File: src/rtl/cpu_pkg.sv
// Shared CPU definitions: memory-op encodings, mem_stage FSM states,
// CPSR bit positions and a small op-decoding helper.
package cpu_pkg;

    localparam logic [1:0] MEM_NONE  = 2'b00;
    localparam logic [1:0] MEM_LOAD  = 2'b01;
    localparam logic [1:0] MEM_STORE = 2'b10;

    localparam int CPSR_N = 3;
    localparam int CPSR_C = 2;
    localparam int CPSR_Z = 1;
    localparam int CPSR_V = 0;

    typedef enum logic [1:0] {
        ST_IDLE   = 2'd0,
        ST_ACCESS = 2'd1,
        ST_WB     = 2'd2
    } state_t;

    // The reserved encoding 2'b11 is deliberately not a memory op.
    function automatic logic is_mem_op(logic [1:0] op);
        return (op == MEM_LOAD) || (op == MEM_STORE);
    endfunction

endpackage

File: src/rtl/mem_stage_if.sv
// Bundle of execute-side, data-memory and write-back signals of mem_stage.
// slave: the memory stage itself; master: its surroundings.
interface mem_stage_if;

    logic        ex_valid;
    logic        ex_ready;
    logic [32:0] ex_result;
    logic        ex_w_enable;
    logic [2:0]  ex_dest_reg;
    logic [1:0]  ex_mem_op;
    logic [31:0] ex_store_data;
    logic        ex_set_flags;
    logic [3:0]  ex_flags;

    logic        dmem_req;
    logic        dmem_we;
    logic [31:0] dmem_addr;
    logic [31:0] dmem_wdata;
    logic        dmem_ack;
    logic [31:0] dmem_rdata;

    logic        wb_valid;
    logic        wb_w_enable;
    logic [2:0]  wb_dest_reg;
    logic [31:0] wb_data;

    logic [3:0]  cpsr;
    logic        mem_fault;

    modport slave (
        input  ex_valid, ex_result, ex_w_enable, ex_dest_reg, ex_mem_op,
               ex_store_data, ex_set_flags, ex_flags, dmem_ack, dmem_rdata,
        output ex_ready, dmem_req, dmem_we, dmem_addr, dmem_wdata,
               wb_valid, wb_w_enable, wb_dest_reg, wb_data, cpsr, mem_fault
    );

    modport master (
        output ex_valid, ex_result, ex_w_enable, ex_dest_reg, ex_mem_op,
               ex_store_data, ex_set_flags, ex_flags, dmem_ack, dmem_rdata,
        input  ex_ready, dmem_req, dmem_we, dmem_addr, dmem_wdata,
               wb_valid, wb_w_enable, wb_dest_reg, wb_data, cpsr, mem_fault
    );

endinterface

File: src/rtl/mem_timeout_ctr.sv
// Request-cycle counter for the data-memory timeout. hit is high during the
// LIMIT-th enabled cycle since the last clear.
module mem_timeout_ctr #(
    parameter int LIMIT = 16
) (
    input  logic clk,
    input  logic rst,
    input  logic clr,
    input  logic en,
    output logic hit
);

    localparam int W = $clog2(LIMIT + 1);

    logic [W-1:0] cnt;

    assign hit = en && (cnt == W'(LIMIT - 1));

    // Count enabled cycles; hold at the limit so the counter never wraps.
    always_ff @(posedge clk) begin
        if (rst || clr) begin
            cnt <= '0;
        end else if (en && !hit) begin
            cnt <= cnt + 1'b1;
        end
    end

endmodule

File: src/rtl/mem_stage.sv
// Memory-access pipeline stage: optional word load/store, write-back record,
// CPSR ownership. Define MEM_TIMEOUT_EN to abort requests that stay
// unacknowledged for TIMEOUT_CYCLES cycles and raise the sticky mem_fault.
//
// state     | meaning
// ----------+-----------------------------------------------------------
// ST_IDLE   | ready to accept an instruction from execute
// ST_ACCESS | dmem request outstanding, waiting for ack (or timeout)
// ST_WB     | write-back record presented for exactly one cycle
module mem_stage #(
    parameter int TIMEOUT_CYCLES = 16
) (
    input  logic         clk,
    input  logic         rst,
    mem_stage_if.slave   bus
);

    import cpu_pkg::*;

    state_t     state;
    logic [1:0] cap_op;
    logic [2:0] cap_dest;
    logic       accept;
    logic       timeout_hit;
    logic       carry_unused;

    assign accept       = bus.ex_valid && bus.ex_ready;
    assign carry_unused = bus.ex_result[32];

`ifdef MEM_TIMEOUT_EN
    mem_timeout_ctr #(
        .LIMIT (TIMEOUT_CYCLES)
    ) u_timeout (
        .clk (clk),
        .rst (rst),
        .clr (accept),
        .en  (state == ST_ACCESS),
        .hit (timeout_hit)
    );
`else
    localparam int timeout_unused = TIMEOUT_CYCLES;
    assign timeout_hit = 1'b0;
`endif

    // Stage FSM with all outputs registered.
    always_ff @(posedge clk) begin
        if (rst) begin
            state           <= ST_IDLE;
            cap_op          <= MEM_NONE;
            cap_dest        <= '0;
            bus.ex_ready    <= 1'b1;
            bus.dmem_req    <= 1'b0;
            bus.dmem_we     <= 1'b0;
            bus.dmem_addr   <= '0;
            bus.dmem_wdata  <= '0;
            bus.wb_valid    <= 1'b0;
            bus.wb_w_enable <= 1'b0;
            bus.wb_dest_reg <= '0;
            bus.wb_data     <= '0;
            bus.cpsr        <= '0;
            bus.mem_fault   <= 1'b0;
        end else begin
            case (state)
                ST_IDLE: begin
                    if (accept) begin
                        bus.ex_ready <= 1'b0;
                        cap_op       <= bus.ex_mem_op;
                        cap_dest     <= bus.ex_dest_reg;
                        if (bus.ex_set_flags) begin
                            bus.cpsr[CPSR_N] <= bus.ex_flags[CPSR_N];
                            bus.cpsr[CPSR_C] <= bus.ex_flags[CPSR_C];
                            bus.cpsr[CPSR_Z] <= bus.ex_flags[CPSR_Z];
                            bus.cpsr[CPSR_V] <= bus.ex_flags[CPSR_V];
                        end
                        if (is_mem_op(bus.ex_mem_op)) begin
                            state          <= ST_ACCESS;
                            bus.dmem_req   <= 1'b1;
                            bus.dmem_we    <= (bus.ex_mem_op == MEM_STORE);
                            bus.dmem_addr  <= bus.ex_result[31:0];
                            bus.dmem_wdata <= bus.ex_store_data;
                        end else begin
                            state           <= ST_WB;
                            bus.wb_valid    <= 1'b1;
                            bus.wb_w_enable <= bus.ex_w_enable;
                            bus.wb_dest_reg <= bus.ex_dest_reg;
                            bus.wb_data     <= bus.ex_result[31:0];
                        end
                    end
                end

                ST_ACCESS: begin
                    // An ack on the limit cycle takes priority over the timeout.
                    if (bus.dmem_ack || timeout_hit) begin
                        state           <= ST_WB;
                        bus.dmem_req    <= 1'b0;
                        bus.dmem_we     <= 1'b0;
                        bus.dmem_addr   <= '0;
                        bus.dmem_wdata  <= '0;
                        bus.wb_valid    <= 1'b1;
                        bus.wb_dest_reg <= cap_dest;
                        if (bus.dmem_ack && (cap_op == MEM_LOAD)) begin
                            bus.wb_w_enable <= 1'b1;
                            bus.wb_data     <= bus.dmem_rdata;
                        end else begin
                            bus.wb_w_enable <= 1'b0;
                            bus.wb_data     <= '0;
                        end
                        if (!bus.dmem_ack) begin
                            bus.mem_fault <= 1'b1;
                        end
                    end
                end

                ST_WB: begin
                    state           <= ST_IDLE;
                    bus.ex_ready    <= 1'b1;
                    bus.wb_valid    <= 1'b0;
                    bus.wb_w_enable <= 1'b0;
                    bus.wb_dest_reg <= '0;
                    bus.wb_data     <= '0;
                end

                default: begin
                    state        <= ST_IDLE;
                    bus.ex_ready <= 1'b1;
                end
            endcase
        end
    end

endmodule

File: src/flat_wrapper.sv
// flat-port wrapper written by rule: the top's interface ports become plain ports
module mem_stage_flat import cpu_pkg::*;
#(
    parameter int TIMEOUT_CYCLES = 16
)
  (clk, rst, bus_ex_valid, bus_ex_result, bus_ex_w_enable, bus_ex_dest_reg, bus_ex_mem_op, bus_ex_store_data, bus_ex_set_flags, bus_ex_flags, bus_dmem_ack, bus_dmem_rdata, bus_ex_ready, bus_dmem_req, bus_dmem_we, bus_dmem_addr, bus_dmem_wdata, bus_wb_valid, bus_wb_w_enable, bus_wb_dest_reg, bus_wb_data, bus_cpsr, bus_mem_fault);
  mem_stage_if bus_i ();
  input  logic clk;
  input  logic rst;
  input wire logic [$bits(bus_i.ex_valid)-1:0] bus_ex_valid;
  input wire logic [$bits(bus_i.ex_result)-1:0] bus_ex_result;
  input wire logic [$bits(bus_i.ex_w_enable)-1:0] bus_ex_w_enable;
  input wire logic [$bits(bus_i.ex_dest_reg)-1:0] bus_ex_dest_reg;
  input wire logic [$bits(bus_i.ex_mem_op)-1:0] bus_ex_mem_op;
  input wire logic [$bits(bus_i.ex_store_data)-1:0] bus_ex_store_data;
  input wire logic [$bits(bus_i.ex_set_flags)-1:0] bus_ex_set_flags;
  input wire logic [$bits(bus_i.ex_flags)-1:0] bus_ex_flags;
  input wire logic [$bits(bus_i.dmem_ack)-1:0] bus_dmem_ack;
  input wire logic [$bits(bus_i.dmem_rdata)-1:0] bus_dmem_rdata;
  output wire logic [$bits(bus_i.ex_ready)-1:0] bus_ex_ready;
  output wire logic [$bits(bus_i.dmem_req)-1:0] bus_dmem_req;
  output wire logic [$bits(bus_i.dmem_we)-1:0] bus_dmem_we;
  output wire logic [$bits(bus_i.dmem_addr)-1:0] bus_dmem_addr;
  output wire logic [$bits(bus_i.dmem_wdata)-1:0] bus_dmem_wdata;
  output wire logic [$bits(bus_i.wb_valid)-1:0] bus_wb_valid;
  output wire logic [$bits(bus_i.wb_w_enable)-1:0] bus_wb_w_enable;
  output wire logic [$bits(bus_i.wb_dest_reg)-1:0] bus_wb_dest_reg;
  output wire logic [$bits(bus_i.wb_data)-1:0] bus_wb_data;
  output wire logic [$bits(bus_i.cpsr)-1:0] bus_cpsr;
  output wire logic [$bits(bus_i.mem_fault)-1:0] bus_mem_fault;
  assign bus_i.ex_valid = bus_ex_valid;
  assign bus_i.ex_result = bus_ex_result;
  assign bus_i.ex_w_enable = bus_ex_w_enable;
  assign bus_i.ex_dest_reg = bus_ex_dest_reg;
  assign bus_i.ex_mem_op = bus_ex_mem_op;
  assign bus_i.ex_store_data = bus_ex_store_data;
  assign bus_i.ex_set_flags = bus_ex_set_flags;
  assign bus_i.ex_flags = bus_ex_flags;
  assign bus_i.dmem_ack = bus_dmem_ack;
  assign bus_i.dmem_rdata = bus_dmem_rdata;
  assign bus_ex_ready = bus_i.ex_ready;
  assign bus_dmem_req = bus_i.dmem_req;
  assign bus_dmem_we = bus_i.dmem_we;
  assign bus_dmem_addr = bus_i.dmem_addr;
  assign bus_dmem_wdata = bus_i.dmem_wdata;
  assign bus_wb_valid = bus_i.wb_valid;
  assign bus_wb_w_enable = bus_i.wb_w_enable;
  assign bus_wb_dest_reg = bus_i.wb_dest_reg;
  assign bus_wb_data = bus_i.wb_data;
  assign bus_cpsr = bus_i.cpsr;
  assign bus_mem_fault = bus_i.mem_fault;
  mem_stage #(.TIMEOUT_CYCLES(TIMEOUT_CYCLES)) u_core (.clk(clk), .rst(rst), .bus(bus_i));
endmodule
File: config.mk
export PLATFORM = ihp-sg13g2
export DESIGN_NAME = mem_stage_flat
export DESIGN_NICKNAME = d
export VERILOG_FILES = /design/src/rtl/cpu_pkg.sv /design/src/rtl/mem_stage_if.sv /design/src/rtl/mem_timeout_ctr.sv /design/src/rtl/mem_stage.sv /design/src/flat_wrapper.sv
export SDC_FILE = /design/constraint.sdc
export NUM_CORES = 1
export LEC_CHECK = 0
export ABC_AREA = 1
export BUFFER_PORTS_ARGS = -buffer_cell sg13g2_buf_4
export CELL_PAD_IN_SITES_DETAIL_PLACEMENT = 0
export CELL_PAD_IN_SITES_GLOBAL_PLACEMENT = 1
export CORE_MARGIN = 25
export CORE_UTILIZATION = 44
export DETAILED_ROUTE_END_ITERATION = 8
export GPL_TIMING_DRIVEN = 0
export PLACE_DENSITY_LB_ADDON = 0.1
export SETUP_SLACK_MARGIN = 0.2
export SYNTH_ARGS = -nofsm -noshare
export SYNTH_HDL_FRONTEND = slang
export SYNTH_SLANG_ARGS = --single-unit
File: constraint.sdc
create_clock -name clk -period 2.8 [get_ports clk]
set_clock_uncertainty 0.1 [all_clocks]
set_input_delay 0.28 -clock clk [delete_from_list [all_inputs] [get_ports clk]]
set_output_delay 0.28 -clock clk [all_outputs]
set_load 0.005 [all_outputs]
== Yosys cells after proc, flatten, opt, wreduce, memory -nomap -nowiden ==
Index checks and enable logic that the tools add are counted.
W data, S select, Z words.

* Eq/ne operators: 9
* Mux-type cells: 38
* Bitwise operators: 1
* Reduce and logical (&&, ||, !) cells: 12

{| class="wikitable"
|+ Operator list
! operator !! count
|-
| $mux W32 || 9
|-
| $pmux W32 S2 || 2
|-
| $pmux W32 S3 || 1
|-
| $mux W1 || 13
|-
| $mux W3 || 3
|-
| $pmux W3 S3 || 1
|-
| $reduce_and A4 Y1 || 2
|-
| $eq A2 B1 Y1 const B || 3
|-
| $mux W2 || 3
|-
| $pmux W1 S2 || 3
|-
| $pmux W1 S3 || 2
|-
| $reduce_and A2 Y1 || 3
|-
| $eq A2 B2 Y1 const B || 2
|-
| $ne A2 B1 Y1 const B || 2
|-
| $ne A2 B2 Y1 const B || 2
|-
| $pmux W2 S2 || 1
|-
| $reduce_and A3 Y1 || 1
|-
| $reduce_bool A3 Y1 || 1
|-
| $logic_and A1 B1 Y1 || 2
|-
| $logic_not A2 Y1 || 1
|-
| $reduce_bool A2 Y1 || 1
|-
| $logic_or A1 B1 Y1 || 1
|-
| $not A1 Y1 || 1
|}

* Bits in registers: 115
* Output and inout bits: 109
* Logic and storage cells: 73

== Depth between registers and ports, before layout ==
Gate-level depths: netlist of run 1.

* Depth after elaboration: 5
* Mapped depth: 11
* Gate-level depth less buffers: 9

== Worst setup path after synthesis of run 1 ==
Ideal clock, no wire load.

* Path kind: in2reg
* Start: input bus_ex_mem_op[1]
* End: register u_core.bus.dmem_addr[22] (netlist name)
* Arrival: 0.899 ns
* Setup slack: 1.683 ns
* Stages: 8
* Path buffers: 2
* Cells stage by stage: xnor2_1 > nand2_2 > nor2b_2 > buf_8 > buf_16 > nor2b_2 > nor2b_1 > nor2b_2

* Word-level cells in the longest chain between the ends: 4
* Elaborated cells on any way between the ends: 5
* Those cells by class: 3 x eq/ne; 2 x reduce/logical

{| class="wikitable"
|+ Ends and longest elaborated chain
! what !! RTL line !! source
|-
| start: declaration || flat_wrapper.sv:14 || <nowiki>input wire logic [$bits(bus_i.ex_mem_op)-1:0] bus_ex_mem_op;</nowiki>
|-
| $eq A2 B1 Y1 / $eq A2 B2 Y1 (equally long branches) || cpu_pkg.sv:22 || <nowiki>return (op == MEM_LOAD) || (op == MEM_STORE);</nowiki>
|-
| $logic_or A1 B1 Y1 * || cpu_pkg.sv:22 ||
|-
| $ne A2 B1 Y1 (no source line) * || n/a ||
|-
| $reduce_and A4 Y1 (no source line) * || n/a ||
|}

Every way passes the cells marked *; elsewhere a longest branch is shown, timed or not.
A chain may end at the register's enable or synchronous reset.

== Worst setup path in the final report of run 1 ==
* Start: register u_core.state[1]
* End: register u_core.bus.wb_data[13] (netlist name)

* Word-level cells in the longest chain between the ends: 3
* Elaborated cells on any way between the ends: 9
* Those cells by class: 5 x eq/ne; 1 x mux; 3 x reduce/logical

{| class="wikitable"
|+ Ends and longest elaborated chain
! what !! RTL line !! source
|-
| start: declaration || mem_stage.sv:20 || <nowiki>state_t state;</nowiki>
|-
| start signal: assignment || mem_stage.sv:48 || <nowiki>state <= ST_IDLE;</nowiki>
|-
| start signal: assignment || mem_stage.sv:76 || <nowiki>state <= ST_ACCESS;</nowiki>
|-
| start signal: assignment || mem_stage.sv:82 || <nowiki>state <= ST_WB;</nowiki>
|-
| $eq A2 B1 Y1, or another cell as far along || n/a ||
|-
| $ne A2 B2 Y1 (no source line), or another cell as far along || n/a ||
|-
| $reduce_and A4 Y1 (no source line) || n/a ||
|}

Parallel ways exist; a longest one is shown, timed or not.

==> impl_metrics.py, run 1 <==
metrics = {
    "drt": {
        "drc": 0,
        "totalWireLength_um": 30780,
        "dr.first_iter.drc_count": 217,
        "dr_wl_metal3_um": 13720,
        "vias": 5696,
        "firstDrtPassIters": 4,
        "drt-metal2-wl_um": 16800,
        "drt-wirelength-per-cell_um": 25.95,
        "wl_metal4_um": 257,
        "antenna_left": 0,
        "via_per_inst": 4.803,
    },
    "logic_synthesis": {
        "syn_inst": 740,
        "syn_area_um2": 12030,
        "synth_compound_area_share_pct": 4.523,
        "synthSimpleGateAreaFrac_pct": 37.96,
        "synth.distinct_cells": 26,
        "synth-xor-area-share_pct": 0.1206,
        "synth_area_leaders": "dfrbpq_1, nor2b_1, nor2b_2",
        "synth_comb_area_leader": "simple AND/OR/NAND/NOR gates",
        "syn_avg_cell_area_um2": 16.26,
        "synth_top_area_cell": "dfrbpq_1",
        "synthMuxAreaShare_pct": 0,
        "yosys_warnings": 1,
        "ys_seq_area_share_pct": 46.83,
        "netlist.area_leader.share_pct": 46.83,
        "synth_seq_cells": 115,
    },
    "clock_network": {
        "cts_buffers": 49,
        "clock_latency_ps": 370,
        "clkTransAtPathRegs_ps": 20,
        "htreeDepth": 5,
        "clockBufferDepth": 3,
        "cts_tree": "done",
        "clock_tree.root_cell": "buf_8",
        "cts_resized": 0,
        "clock-sinks": 115,
    },
    "floorplanning": {
        "n_tap_cell": 0,
        "die_h_um": 215.4,
        "dieArea_um2": 46380,
        "ios": 221,
        "core_um2": 26760,
        "rows": 43,
        "die_width_um": 215.4,
        "start_util_pct": 44.96,
    },
    "setup_path": {
        "max_stage_delay_ps": 290,
        "r2r_cells": 11,
        "slowest_stage": "buf_1",
        "path_class": "register to register",
        "startpoint_type": "register",
        "rrSetupSlack_ps": 920,
        "required_ps": 2950,
        "crit_family": "buffers and inverters",
        "path_buf_inv": 4,
        "cp_cell_sequence": "nor2_2, nand2_2, nand2_1, nand2b_2, buf_8, buf_1, buf_16, buf_1, nand2_2, nand2_1, nor2b_2",
        "startpoint": "u_core.state[1]",
        "cp_max_fo": 8,
        "rr_startpoint": "u_core.state[1]",
        "cp.arrival_ps": 2030,
        "endpoint_kind": "register",
        "timing.rr.end": "u_core.bus.wb_data[13]",
    },
    "sta": {
        "max_freq_mhz": 530.7,
        "drv_fanout": 1,
        "timing.slew.headroom_pct": 84.17,
        "tns_ps": 0,
        "worst_pin_slew_ps": 396.8,
        "maxSlewViolCount": 0,
        "rsz0062_at_grt": "false",
        "hold_ws_ps": 25.34,
        "finalHoldViolations": 0,
        "fin_crit_sh_pct": 67.29,
        "setup_viol": 0,
        "period_needed_ps": 1884,
        "worst_slack_ps": 915.8,
    },
    "worst_hold_path": {
        "hold_end": "u_core.bus.cpsr[2]",
        "min_path_type": "input pin to register",
        "whs_path_depth": 3,
        "hp-start": "bus_ex_flags[2]",
    },
    "cells_and_area": {
        "fillerInstances": 1362,
        "seqCellArea_um2": 5634,
        "nets": 1287,
        "layout-drive-gt1-share_pct": 40.39,
        "top_regs": "u_core.bus.dmem_addr x32, u_core.bus.dmem_wdata x32, u_core.bus.wb_data x32",
        "multi_input_area_um2": 5126,
        "area_growth_pct": 49.71,
        "antenna_cells": 0,
    },
    "status": {
        "run_status": "complete, but fails checks",
        "failed_checks": "fanout limit",
    },
    "placement": {
        "hpwl_um": 25300,
        "io_buffers": 218,
        "gp_congestion": 0.5449,
        "dp_slack_ps": 779.9,
    },
    "flow_run": {
        "max-cap-violations": 0,
    },
    "power": {
        "power_density_nw_per_um2": 337.6,
        "leakagePower_nw": 706.9,
        "vdd_drop_max_uv": 4959,
    },
    "global_routing": {
        "antenna_found_initial": 0,
        "grt_pass1_vias": 6267,
        "grt_max_degree": 17,
        "grtUsageTotal_pct": 8.890,
        "grt_pass1_wl_um": 44880,
        "overflow": 0,
    },
}
[tightest hold or removal path: cells and delay by family]
| family | cells | cell delay [ps] |
|---|---|---|
| buffers and inverters | 1 | 60 |
| AOI/OAI and AO/OA | 2 | 120 |
[cell usage after synthesis, drive strengths merged]
cell type / instances
nand2: 118
tielo: 1
nor3: 2
o21ai: 10
nor2b: 268
nor2: 6
inv: 53
dfrbpq: 115
buf: 50
a21oi: 44
a22oi: 3
nand3: 66
tiehi: 1
nand3b: 1
nand2b: 1
xnor2: 1
[area by class of cell]
class,instances,share of cell area (%)
Sequential cell,115,31.28
Multi-Input combinational cell,520,28.46
Timing Repair Buffer,270,19.87
Clock buffer,49,8.351
Buffer,50,5.309
Tie cell,116,4.674
Inverter,53,1.672
Clock inverter,13,0.3929
[cells in the final DEF (no fill, tap or decap), types with 57 or more instances in the layout]
cell	synthesis	routed
buf_1	9	57
buf_4	6	224
dfrbpq_1	115	115
inv_1	50	63
nand2_1	69	69
nand3_1	66	66
nor2b_1	158	158
nor2b_2	110	110
tiehi	1	115
[worst max-delay path by stage]
| stage | to | slack (ps) | cells past startpoint |
|---|---|---|---|
| after detailed placement | u_core.bus.dmem_addr[30] | 780 | 11 |
| after global routing | u_core.bus.dmem_wdata[26] | 760 | 11 |
| after floorplan | u_core.bus.dmem_addr[22] | 1680 | 8 |
| after global placement | u_core.bus.dmem_addr[30] | 1430 | 9 |
| final | u_core.bus.wb_data[13] | 920 | 11 |
| after CTS | u_core.bus.dmem_wdata[26] | 910 | 11 |
[metal layers]
metal   part of all wire (%)  global-route usage, %  vias up
Metal1                     -                      -     3158
Metal2                    55                  21.77     2498
Metal3                    45                  14.54       38
Metal4                  0.84                      0        2
Metal5                0.0032                      0        -
[power breakdown]
part	switching [mW]	internal, mW
logic	0.520	0.669
registers	0.0581	2.46
clock network	0.668	1.70
[stage by stage]
step	utilization [%]	power, mW	cells	instance area, um2
final	67.31	6.081	1186	18010
after global routing	67.31	6.324	1186	18010
after CTS	67.31	6.122	1186	18010
after detailed placement	61.18	3.729	1120	16370
after global placement	59.88	3.670	1072	16020
after floorplan	-	3.236	854	12860
[what timing repair did]
| item | in CTS | in global routing |
|---|---|---|
| endpoints found under the hold margin | 6 | 0 |
| hold buffers | 4 | 0 |
| setup endpoints to repair | 0 | 0 |
| setup buffers | 0 | 0 |
[cell families after synthesis]
| kind of cell | Yosys count |
|---|---|
| and+or+nand+nor | 462 |
| DFF | 115 |
| buffers and inverters | 103 |
| AOI/OAI and AO/OA | 57 |
| other | 2 |
| xor gates and xnor gates | 1 |
(Power assumes the default switching activity.)
==> run 2, diff against run 1 <==
--- a/config.mk
+++ b/config.mk
@@ -10,7 +10,7 @@
 export CELL_PAD_IN_SITES_DETAIL_PLACEMENT = 0
 export CELL_PAD_IN_SITES_GLOBAL_PLACEMENT = 1
 export CORE_MARGIN = 25
-export CORE_UTILIZATION = 44
+export CORE_UTILIZATION = 41
 export DETAILED_ROUTE_END_ITERATION = 8
 export GPL_TIMING_DRIVEN = 0
 export PLACE_DENSITY_LB_ADDON = 0.1
==> constraint.sdc (replaced) <==
create_clock -name clk -period 1.9 [get_ports clk]
set_clock_uncertainty 0.1 [all_clocks]
set_input_delay 0.19 -clock clk [delete_from_list [all_inputs] [get_ports clk]]
set_output_delay 0.19 -clock clk [all_outputs]
set_load 0.005 [all_outputs]
==> impl_metrics.py, run 2 (synthesis results as in run 1) <==
metrics = {
    "sta": {
        "period_needed_ps": 1598,
        "finalHoldViolations": 0,
        "drv_fanout": 1,
        "maxSlewViolCount": 0,
        "worst_slack_ps": 301.8,
        "timing.slew.headroom_pct": 89.75,
        "max_freq_mhz": 625.7,
        "setup_viol": 0,
        "worst_pin_slew_ps": 257.0,
        "fin_crit_sh_pct": 84.12,
        "rsz0062_at_grt": "false",
    },
    "clock_network": {
        "clock_tree.root_cell": "buf_8",
        "clockBufferDepth": 3,
        "clock_latency_ps": 370,
        "cts_buffers": 49,
        "cts_tree": "done",
        "htreeDepth": 5,
        "clkTransAtPathRegs_ps": 20,
        "clock-sinks": 115,
    },
    "floorplanning": {
        "n_tap_cell": 0,
        "rows": 44,
        "core_um2": 28340,
        "ios": 221,
        "dieArea_um2": 48970,
        "die_h_um": 221.3,
        "die_width_um": 221.3,
        "start_util_pct": 42.45,
    },
    "cells_and_area": {
        "final_cell_mix": "buf_4, nor2b_1, dfrbpq_1, tiehi, nor2b_2",
        "area_growth_pct": 62.69,
        "top_regs": "u_core.bus.dmem_addr x32, u_core.bus.dmem_wdata x32, u_core.bus.wb_data x32",
        "layout-drive-gt1-share_pct": 38.41,
        "antenna_cells": 0,
        "fillerInstances": 1365,
        "final_common_cell": "buf_4",
        "final_util_pct": 69.07,
        "nets": 1382,
    },
    "setup_path": {
        "required_ps": 2050,
        "max_stage_delay_ps": 370,
        "cp_cell_sequence": "dlygate4sd3_1, buf_4, xnor2_1, nand2_2, nor2b_2, buf_8, buf_4, buf_16, buf_2, nor2b_2, nor2b_1, nor2b_2",
        "startpoint_type": "input pin",
        "path_class": "input pin to register",
        "cp.arrival_ps": 1750,
        "cp_max_fo": 8,
        "endpoint_kind": "register",
        "slowest_stage": "dlygate4sd3_1",
        "crit_top_cell": "nor2b_2",
    },
    "placement": {
        "gp_congestion": 0.5663,
        "hpwl_um": 25460,
        "io_buffers": 218,
        "dp_slack_ps": -41.82,
    },
    "drt": {
        "firstDrtPassIters": 4,
        "totalWireLength_um": 32660,
        "via_per_inst": 4.721,
        "antenna_left": 0,
        "vias": 6048,
        "drc": 0,
        "drt-wirelength-per-cell_um": 25.50,
        "dr.first_iter.drc_count": 249,
    },
    "power": {
        "power_density_nw_per_um2": 465.6,
        "vdd_drop_max_uv": 13020,
        "leakagePower_nw": 745.8,
    },
    "global_routing": {
        "antenna_found_initial": 0,
        "grt_max_degree": 17,
        "grt_pass1_wl_um": 47440,
        "overflow": 0,
        "grt_pass1_vias": 6513,
        "grtUsageTotal_pct": 8.922,
    },
    "status": {
        "run_status": "complete, but fails checks",
        "failed_checks": "fanout limit",
    },
    "flow_run": {
        "max-cap-violations": 0,
    },
    "worst_hold_path": {
        "min_path_type": "input pin to register",
    },
}
[run 2: path summary, 6_finish.rpt]
path	from	end	slack, ps	depth (start not counted)
min reg2reg	u_core.cap_op[0]	u_core.cap_op[0]	190	2
min	bus_ex_result[0]	u_core.bus.dmem_addr[0]	6	4
max reg2reg	u_core.state[1]	u_core.bus.dmem_wdata[24]	350	10
max	bus_ex_mem_op[0]	u_core.bus.dmem_wdata[17]	300	12
[run 2: area by class of cell]
class                           count  area, um2  share of cell area, %
Buffer                             50      956.2                  4.885
Sequential cell                   115       5634                  28.78
Multi-Input combinational cell    520       5126                  26.19
Inverter                           53      301.2                  1.539
Clock buffer                       49       1504                  7.684
Timing Repair Buffer              365       5140                  26.26
Clock inverter                     13      70.76                 0.3615
Tie cell                          116      841.9                  4.301
[run 2: per-stage QoR]
step	hold WS (ps)	power [mW]	cells	cell area [um2]	setup TNS (ps)
3_5_place_dp	181.1	5.501	1120	16370	-790.7
5_1_grt	8.171	9.481	1281	19570	0
6_report	6.343	9.114	1281	19570	0
4_1_cts	0.9528	9.165	1278	19530	0
3_3_place_gp	177.7	5.417	1072	16020	0
2_1_floorplan	142.7	4.769	854	12860	0
[run 2: worst max-delay path, delay by kind of cell]
kind	cells	cell delay, ps
xor gates and xnor gates	1	150
buffers and inverters	6	970
and+or+nand+nor	5	430
[run 2: power by group]
group          switching [mW]  internal (mW)
clock network           0.998           2.51
logic                   0.796           1.10
registers              0.0858           3.63
total                    1.88           7.23
[run 2: routing by layer]
layer | vias to the layer above | GRT usage [%] | wire [um]
Metal5 | - | 0 | 0
Metal4 | 0 | 0.1811 | 660
Metal3 | 65 | 14.15 | 14280
Metal2 | 2639 | 22.23 | 17720
Metal1 | 3344 | - | -
[run 2: timing repair]
action	in CTS	in global routing
pin swaps	0	1
endpoints found under the setup margin	59	63
hold buffers	96	1
setup buffers	0	2
gates cloned	0	0
hold endpoints to repair	95	1
gates resized for setup	11	3
==> run 3, diff against run 2 <==
--- a/config.mk
+++ b/config.mk
@@ -10,7 +10,7 @@
 export CELL_PAD_IN_SITES_DETAIL_PLACEMENT = 0
 export CELL_PAD_IN_SITES_GLOBAL_PLACEMENT = 1
 export CORE_MARGIN = 25
-export CORE_UTILIZATION = 41
+export CORE_UTILIZATION = 37
 export DETAILED_ROUTE_END_ITERATION = 8
 export GPL_TIMING_DRIVEN = 0
 export PLACE_DENSITY_LB_ADDON = 0.1
==> constraint.sdc (replaced) <==
create_clock -name clk -period 1.4 [get_ports clk]
set_clock_uncertainty 0.1 [all_clocks]
set_input_delay 0.14 -clock clk [delete_from_list [all_inputs] [get_ports clk]]
set_output_delay 0.14 -clock clk [all_outputs]
set_load 0.005 [all_outputs]
==> impl_metrics.py, run 3 (synthesis results as in run 1) <==
metrics = {
    "global_routing": {
        "grt_max_degree": 17,
        "grt_pass1_vias": 6887,
        "antenna_found_initial": 0,
        "overflow": 0,
        "grtUsageTotal_pct": 8.533,
        "grt_pass1_wl_um": 49560,
    },
    "sta": {
        "period_needed_ps": 1248,
        "timing.slew.headroom_pct": 89.23,
        "drv_fanout": 1,
        "finalHoldViolations": 0,
        "fin_crit_sh_pct": 89.12,
        "max_freq_mhz": 801.5,
        "setup_viol": 0,
        "rsz0062_at_grt": "true",
        "worst_pin_slew_ps": 270.1,
        "tns_ps": 0,
        "maxSlewViolCount": 0,
    },
    "setup_path": {
        "endpoint_kind": "register",
        "path_buf_inv": 5,
        "cp_max_fo": 8,
        "max_stage_delay_ps": 210,
        "required_ps": 1550,
        "cp_cell_sequence": "nor2_2, nor2b_2, buf_2, buf_8, buf_16, buf_16, buf_8, nand3_1, nor2b_2, nor2b_2",
        "startpoint_type": "register",
        "cp.arrival_ps": 1400,
        "rrSetupSlack_ps": 150,
        "crit_family": "simple AND/OR/NAND/NOR gates",
        "crit_top_cell": "nor2b_2",
        "path_class": "register to register",
        "slowest_stage": "dfrbpq_2",
    },
    "cells_and_area": {
        "area_growth_pct": 82.94,
        "final_cell_mix": "buf_4, nor2b_2, nor2b_1",
        "layout-drive-gt1-share_pct": 46.74,
        "nets": 1436,
        "seqCellArea_um2": 5639,
        "multi_input_area_um2": 5509,
        "top_regs": "u_core.bus.dmem_addr x32, u_core.bus.dmem_wdata x32, u_core.bus.wb_data x32",
        "antenna_cells": 0,
        "fillerInstances": 1475,
        "final_common_cell": "buf_4",
    },
    "floorplanning": {
        "n_tap_cell": 0,
        "ios": 221,
        "dieArea_um2": 53050,
        "die_width_um": 230.3,
        "core_um2": 31890,
        "die_h_um": 230.3,
        "rows": 47,
        "start_util_pct": 37.72,
    },
    "clock_network": {
        "clock_tree.root_cell": "buf_8",
        "htreeDepth": 5,
        "cts_tree": "done",
        "clock-sinks": 115,
        "cts_buffers": 49,
        "clockBufferDepth": 3,
        "clock_latency_ps": 370,
        "clkTransAtPathRegs_ps": 20,
    },
    "placement": {
        "hpwl_um": 25900,
        "io_buffers": 218,
        "gp_congestion": 0.5513,
    },
    "drt": {
        "dr.first_iter.drc_count": 222,
        "antenna_left": 0,
        "totalWireLength_um": 34760,
        "firstDrtPassIters": 4,
        "drt-wirelength-per-cell_um": 26.04,
        "vias": 6421,
        "drc": 0,
        "via_per_inst": 4.810,
    },
    "power": {
        "power_mw": 13.33,
        "vdd_drop_max_uv": 27820,
        "power_density_nw_per_um2": 605.4,
        "leakagePower_nw": 886.6,
    },
    "status": {
        "run_status": "complete, but fails checks",
        "failed_checks": "fanout limit",
    },
    "flow_run": {
        "max-cap-violations": 0,
    },
    "worst_hold_path": {
        "min_path_type": "input pin to register",
    },
}
[run 3: final cells by class]
cell class | instances | area share [%]
Sequential cell | 115 | 25.62
Clock buffer | 49 | 6.834
Multi-Input combinational cell | 520 | 25.03
Buffer | 50 | 5.787
Inverter | 53 | 1.401
Timing Repair Buffer | 419 | 31.18
Clock inverter | 13 | 0.3215
Tie cell | 116 | 3.825
[run 3: worst reg2reg max path: cells and delay by family (launching register included)]
family,cells,stage delay [ps]
buffers and inverters,5,410
DFF,1,210
and+or+nand+nor,5,420
[run 3: layer usage]
layer | wire length, um | global-route usage (%) | vias to the layer above
Metal1 | - | - | 3465
Metal2 | 19200 | 21.73 | 2858
Metal3 | 14680 | 13.31 | 96
Metal4 | 863 | 0 | 2
Metal5 | 9 | 0 | -
[run 3: stage by stage]
step	worst slack (ps)	utilization [%]	std cells	hold WS (ps)	area, um2
finish	152.4	69.01	1335	46.11	22010
global route	92.39	69.01	1335	36.27	22010
CTS	173.7	65.59	1318	33.01	20920
detailed placement	-511.6	51.33	1120	181.3	16370
global placement	141.2	50.24	1072	178.8	16020
floorplan	322.5	-	854	92.72	12860
[run 3: worst paths after layout]
check                           from                       end  cells after the start
setup / recovery     u_core.state[1]  u_core.bus.dmem_addr[25]                     10
hold / removal                   rst    u_core.bus.wb_data[25]                      5
setup reg to reg     u_core.state[1]  u_core.bus.dmem_addr[25]                     10
hold reg to reg   u_core.bus.cpsr[1]        u_core.bus.cpsr[1]                      2
[run 3: timing repair]
action / CTS / global route
hold endpoints to repair: 113 / 0
resized for setup: 135 / 118
hold buffers: 109 / 0
setup endpoints to repair: 105 / 106
pin swaps: 10 / 23
setup buffers: 27 / 17
[run 3: power breakdown]
| group | internal [mW] | switching (mW) |
|---|---|---|
| logic | 2.23 | 1.30 |
| registers | 4.92 | 0.116 |
| clock network | 3.41 | 1.35 |
